<file path="src/rtl/mio_pkg.sv">
// Shared types and address map for the memory/IO responder.
package mio_pkg;

  typedef enum logic [1:0] {
    IDLE,
    WAIT,
    RESP
  } state_e;

  typedef enum logic [2:0] {
    REG_RAM,
    REG_SW,
    REG_LED,
    REG_CNT,
    REG_NONE
  } region_e;

  localparam logic [31:0] RAM_BASE = 32'h0000_0000;
  localparam logic [31:0] RAM_MASK = 32'hFFFF_F000;
  localparam logic [31:0] SW_ADDR  = 32'hE000_0000;
  localparam logic [31:0] LED_ADDR = 32'hF000_0000;
  localparam logic [31:0] CNT_ADDR = 32'hF000_0004;

  function automatic logic [3:0] wait_cycles(region_e r, logic [3:0] ram_w, logic [3:0] io_w);
    case (r)
      REG_RAM:                   return ram_w;
      REG_SW, REG_LED, REG_CNT:  return io_w;
      default:                   return 4'd0;
    endcase
  endfunction

endpackage

</file>
<file path="src/rtl/mio_addr_decode.sv">
// Full 32-bit address decode into a bus region.
module mio_addr_decode
  import mio_pkg::*;
(
  input  logic [31:0] addr,
  output region_e     region
);

  always_comb begin
    region = REG_NONE;
    if ((addr & RAM_MASK) == RAM_BASE) region = REG_RAM;
    else if (addr == SW_ADDR)          region = REG_SW;
    else if (addr == LED_ADDR)         region = REG_LED;
    else if (addr == CNT_ADDR)         region = REG_CNT;
  end

endmodule

</file>
<file path="src/rtl/mio_responder.sv">
// Memory/IO responder: latches one CPU request, waits a per-region number
// of cycles, then pulses MIO_ready with read data and commits any store.
module mio_responder
  import mio_pkg::*;
#(
  parameter int unsigned RAM_WAIT = 1,
  parameter int unsigned IO_WAIT  = 0
) (
  input  logic        clk,
  input  logic        rst,
  input  logic        mem_req,
  input  logic        mem_w,
  input  logic [31:0] addr,
  input  logic [31:0] wdata,
  output logic [31:0] rdata,
  output logic        MIO_ready,
  output logic        bus_err,
  output logic [9:0]  ram_addr,
  output logic        ram_we,
  output logic [31:0] ram_din,
  input  logic [31:0] ram_dout,
  input  logic [15:0] sw,
  output logic [15:0] led
);

  localparam logic [3:0] RAM_W = 4'(RAM_WAIT);
  localparam logic [3:0] IO_W  = 4'(IO_WAIT);

  state_e      state_q,  state_d;
  region_e     region_q, region_d, dec_region;
  logic [9:0]  word_q,   word_d;
  logic [31:0] wdata_q,  wdata_d;
  logic        we_q,     we_d;
  logic [3:0]  wcnt_q,   wcnt_d;
  logic [15:0] led_q,    led_d;
  logic [31:0] cnt_q,    cnt_d;

  mio_addr_decode u_decode (
    .addr   (addr),
    .region (dec_region)
  );

  // NOTE: every combinational output gets a default before the case so no
  // path leaves a value unassigned, which would otherwise infer a latch.
  always_comb begin
    state_d   = state_q;
    region_d  = region_q;
    word_d    = word_q;
    wdata_d   = wdata_q;
    we_d      = we_q;
    wcnt_d    = wcnt_q;
    led_d     = led_q;
    cnt_d     = cnt_q + 32'd1;
    MIO_ready = 1'b0;
    bus_err   = 1'b0;
    ram_we    = 1'b0;
    rdata     = '0;

    case (state_q)
      IDLE: begin
        if (mem_req) begin
          region_d = dec_region;
          word_d   = addr[11:2];
          wdata_d  = wdata;
          we_d     = mem_w;
          wcnt_d   = wait_cycles(dec_region, RAM_W, IO_W);
          state_d  = (wcnt_d != 4'd0) ? WAIT : RESP;
        end
      end
      WAIT: begin
        wcnt_d = wcnt_q - 4'd1;
        if (wcnt_d == 4'd0) state_d = RESP;
      end
      RESP: begin
        MIO_ready = 1'b1;
        bus_err   = (region_q == REG_NONE);
        state_d   = IDLE;
        if (we_q) begin
          // A counter store overrides this cycle's increment.
          case (region_q)
            REG_RAM: ram_we = 1'b1;
            REG_LED: led_d  = wdata_q[15:0];
            REG_CNT: cnt_d  = wdata_q;
            default: ;
          endcase
        end else begin
          case (region_q)
            REG_RAM: rdata = ram_dout;
            REG_SW:  rdata = {16'h0, sw};
            REG_LED: rdata = {16'h0, led_q};
            REG_CNT: rdata = cnt_q;
            default: rdata = '0;
          endcase
        end
      end
      default: state_d = IDLE;
    endcase
  end

  // NOTE: state registers use non-blocking assignments so every flop samples
  // the pre-edge values, independent of statement order.
  always_ff @(posedge clk or posedge rst) begin
    if (rst) begin
      state_q  <= IDLE;
      region_q <= REG_RAM;
      word_q   <= '0;
      wdata_q  <= '0;
      we_q     <= 1'b0;
      wcnt_q   <= '0;
      led_q    <= '0;
      cnt_q    <= '0;
    end else begin
      state_q  <= state_d;
      region_q <= region_d;
      word_q   <= word_d;
      wdata_q  <= wdata_d;
      we_q     <= we_d;
      wcnt_q   <= wcnt_d;
      led_q    <= led_d;
      cnt_q    <= cnt_d;
    end
  end

  assign ram_addr = word_q;
  assign ram_din  = wdata_q;
  assign led      = led_q;

endmodule
</file>
<file path="config.mk">
export PLATFORM = ihp-sg13g2
export DESIGN_NAME = mio_responder
export DESIGN_NICKNAME = d
export VERILOG_FILES = /design/src/rtl/mio_pkg.sv /design/src/rtl/mio_addr_decode.sv /design/src/rtl/mio_responder.sv
export SDC_FILE = /design/constraint.sdc
export NUM_CORES = 1
export LEC_CHECK = 0
export BUFFER_PORTS_ARGS = -buffer_cell sg13g2_buf_2
export CORE_MARGIN = 20
export CORE_UTILIZATION = 46
export CTS_CLUSTER_SIZE = 4
export DETAILED_ROUTE_END_ITERATION = 16
export PLACE_DENSITY_LB_ADDON = 0.05
export SYNTH_ARGS = -nofsm -noshare
export SYNTH_HDL_FRONTEND = slang
export SYNTH_SLANG_ARGS = --single-unit
</file>
<file path="constraint.sdc">
create_clock -name clk -period 2.6 [get_ports clk]
set_clock_uncertainty 0.2 [all_clocks]
set_input_delay 0.52 -clock clk [delete_from_list [all_inputs] [get_ports clk]]
set_output_delay 0.52 -clock clk [all_outputs]
set_load 0.1 [all_outputs]
</file>
==> impl_metrics.tcl <==
set metrics [dict create \
    outcome "complete, but fails checks" \
    violations "fanout limit" \
    rsz0062_at_grt "false" \
    drt_pass1_iterations 4 \
    syn_nets 610 \
    io-pin-count 209 \
    tritoncts "built" \
    crit_type "register to output pin" \
    coreArea_sq_um 19300 \
    vias 4513 \
    first_iter_violations 239 \
    clockBufferDepth 2 \
    p_leak_nw 538 \
    ys_types 32 \
    ant_nets 0 \
    drv_slew 0 \
    finalHoldViolCount 0 \
    die_area_sq_um 33200 \
    gr-total-overflow 0 \
    synth_top_area_cell "dfrbpq_1" \
    ys_seq_area_share_pct 52.8 \
    hp-class "register to register" \
    drv_cap 0 \
    fanout_violations 1 \
    htree_levels 4 \
    max_slew_margin_pct 80.0 \
    grt_pass1_wl_mm 34.7 \
    synthCells 494 \
    hold_buffers 0 \
    root_buffer "buf_8" \
    period_minus_slack_ns 2.42 \
    ys_warn_count 1 \
    place_congestion 0.605 \
    critical_path_arrival_ns 1.70 \
    setup_tns_ns 0 \
    crit_required_ns 1.88 \
    nWellTaps 0 \
    antenna_found_initial 0 \
    synthTopCellsByArea "dfrbpq_1, mux2_1, a22oi_1" \
    cts_setup_buffers 0 \
    grt_max_degree 17 \
    end_kind "output pin" \
    setup_viol 0 \
    nFillCells 950 \
    tightest_slew_ns 0.501 \
    fin_crit_sh_pct 92.9 \
    drc 0 \
    synth_ff_type "dfrbpq_1" \
    syn_avg_cell_area_sq_um 18.8 \
    die_h_microns 182 \
    ir_worst_vdd_uv 5170 \
    clk_pin_slew_worst_paths_ns 0.03 \
    wl_per_cell_microns 31.1 \
    grt_pass1_vias 4745 \
    start_util_pct 48.2 \
    dp_hpwl_mm 19.2 \
    rows 36 \
    p_per_area_nw_per_um2 351 \
    cts_buffers 17 \
    clk_latency_ns 0.30 \
    post-synth-top-count-cell "dfrbpq_1" \
    postRouteWirelength_mm 23.4 \
    die_w_microns 182 \
    syn_area_sq_um 9290 \
    critPathMaxFanout 8 \
    yosys.area.top_type_share_pct 52.8 \
    via_per_inst 5.99 \
    postCtsResizedCells 0 \
    synth_common_cells "dfrbpq_1, mux2_1, nor2_1, a22oi_1, a21oi_1" \
    max_freq_mhz 414 \
    cts.sinks 100 \
    nets 859 \
    final_util_pct 62.7 \
    syn_to_final_growth_pct 30.0 \
    critPathLaunchType "register" \
    drive_above_1_share_pct 32.3 \
    grt_use_total_pct 9.37 \
    ys_ff_latch 100 \
    num_antenna_cells 0 \
    portBuffers 208 \
]
## cell usage in the layout (no fill, tap or decap), drive strengths merged
cell type / count
nand3: 14
a22oi: 51
nand2: 14
a21oi: 51
and2: 7
or4: 2
dfrbpq: 100
nand2b: 6
and4: 1
nand4: 15
and3: 5
nor2b: 4
nor2: 57
o21ai: 5
xor2: 23
nor3: 8
or2: 2
inv: 23
xnor2: 8
mux2: 60
a21o: 2
buf: 283
nor4: 12
## cell type report
cell class | count | area (sq um) | area share [%]
Sequential cell | 100 | 4900 | 40.6
Clock buffer | 17 | 749 | 6.20
Multi-Input combinational cell | 347 | 3960 | 32.8
Clock inverter | 12 | 65.3 | 0.541
Timing Repair Buffer | 266 | 2340 | 19.4
Inverter | 11 | 61.7 | 0.511
## routing by layer
metal / part of all wire [%] / GRT usage, % / wire [microns] / up-vias
Metal1: - / - / - / 2365
Metal2: 53 / 23.4 / 12500 / 2081
Metal3: 45 / 15.0 / 10600 / 67
Metal4: 1.6 / 0 / 381 / 0
Metal5: 0 / 0 / 0 / -
## cells by family (layout without fill, tap and decap cells)
| kind of cell | after synthesis | in the layout | share of synthesized area (%) |
|---|---|---|---|
| and+or+nand+nor | 147 | 147 | 14.3 |
| muxes | 60 | 60 | 11.7 |
| DFF | 100 | 100 | 52.8 |
| buffers and inverters | 47 | 306 | 4.57 |
| xor gates and xnor gates | 31 | 31 | 4.85 |
| AOI/OAI and AO/OA | 109 | 109 | 11.8 |
## registers in the layout (all words and copies together) (netlist names)
| name | count |
|---|---|
| led | 16 |
| we_q | 1 |
| region_q | 3 |
| cnt_q | 32 |
| wcnt_q | 4 |
| ram_din | 32 |
| state_q | 2 |
| ram_addr | 10 |
## worst max-delay path, cell delays in order, from the launching register on
cell,delay (ns)
dfrbpq_1,0.25
nor2b_2,0.21
nand2b_1,0.34
buf_1,0.24
a21oi_1,0.11
buf_2,0.24
## stage by stage
| step | hold WS (ns) | area, sq um | cells | power, mW | worst slack [ns] |
|---|---|---|---|---|---|
| floorplan | 0.0967 | 9290 | 494 | 2.67 | 0.194 |
| global placement | 0.109 | 11300 | 723 | 2.86 | 0.515 |
| detailed placement | 0.109 | 11300 | 724 | 2.86 | 0.490 |
| CTS | 0.118 | 12100 | 753 | 4.26 | 0.164 |
| global route | 0.127 | 12100 | 753 | 4.34 | 0.0340 |
| finish | 0.114 | 12100 | 753 | 4.24 | 0.183 |
## path summary, 6_finish.rpt
path | start | to | cells after the start | slack (ns)
setup / recovery | state_q[1]$_DFFE_PP0P_ | rdata[7] | 5 | 0.18
hold / removal | ram_addr[6]$_DFFE_PP0P_ | ram_addr[6]$_DFFE_PP0P_ | 1 | 0.11
setup reg to reg | region_q[1]$_DFFE_PP0P_ | cnt_q[12]$_DFF_PP0_ | 9 | 0.75
hold reg to reg | ram_addr[6]$_DFFE_PP0P_ | ram_addr[6]$_DFFE_PP0P_ | 1 | 0.11
max in group asynchronous | rst | cnt_q[20]$_DFF_PP0_ | 5 | 1.27
min in group asynchronous | rst | ram_addr[8]$_DFFE_PP0P_ | 2 | 0.29
## power by group
| group | internal [mW] | switching [mW] | total (mW) |
|---|---|---|---|
| Combinational | 0.168 | 0.440 | 0.608 |
| Sequential | 2.18 | 0.0525 | 2.23 |
| Clock | 0.935 | 0.464 | 1.40 |
| Total | 3.28 | 0.957 | 4.24 |
Power figures use the tool's default switching activity.
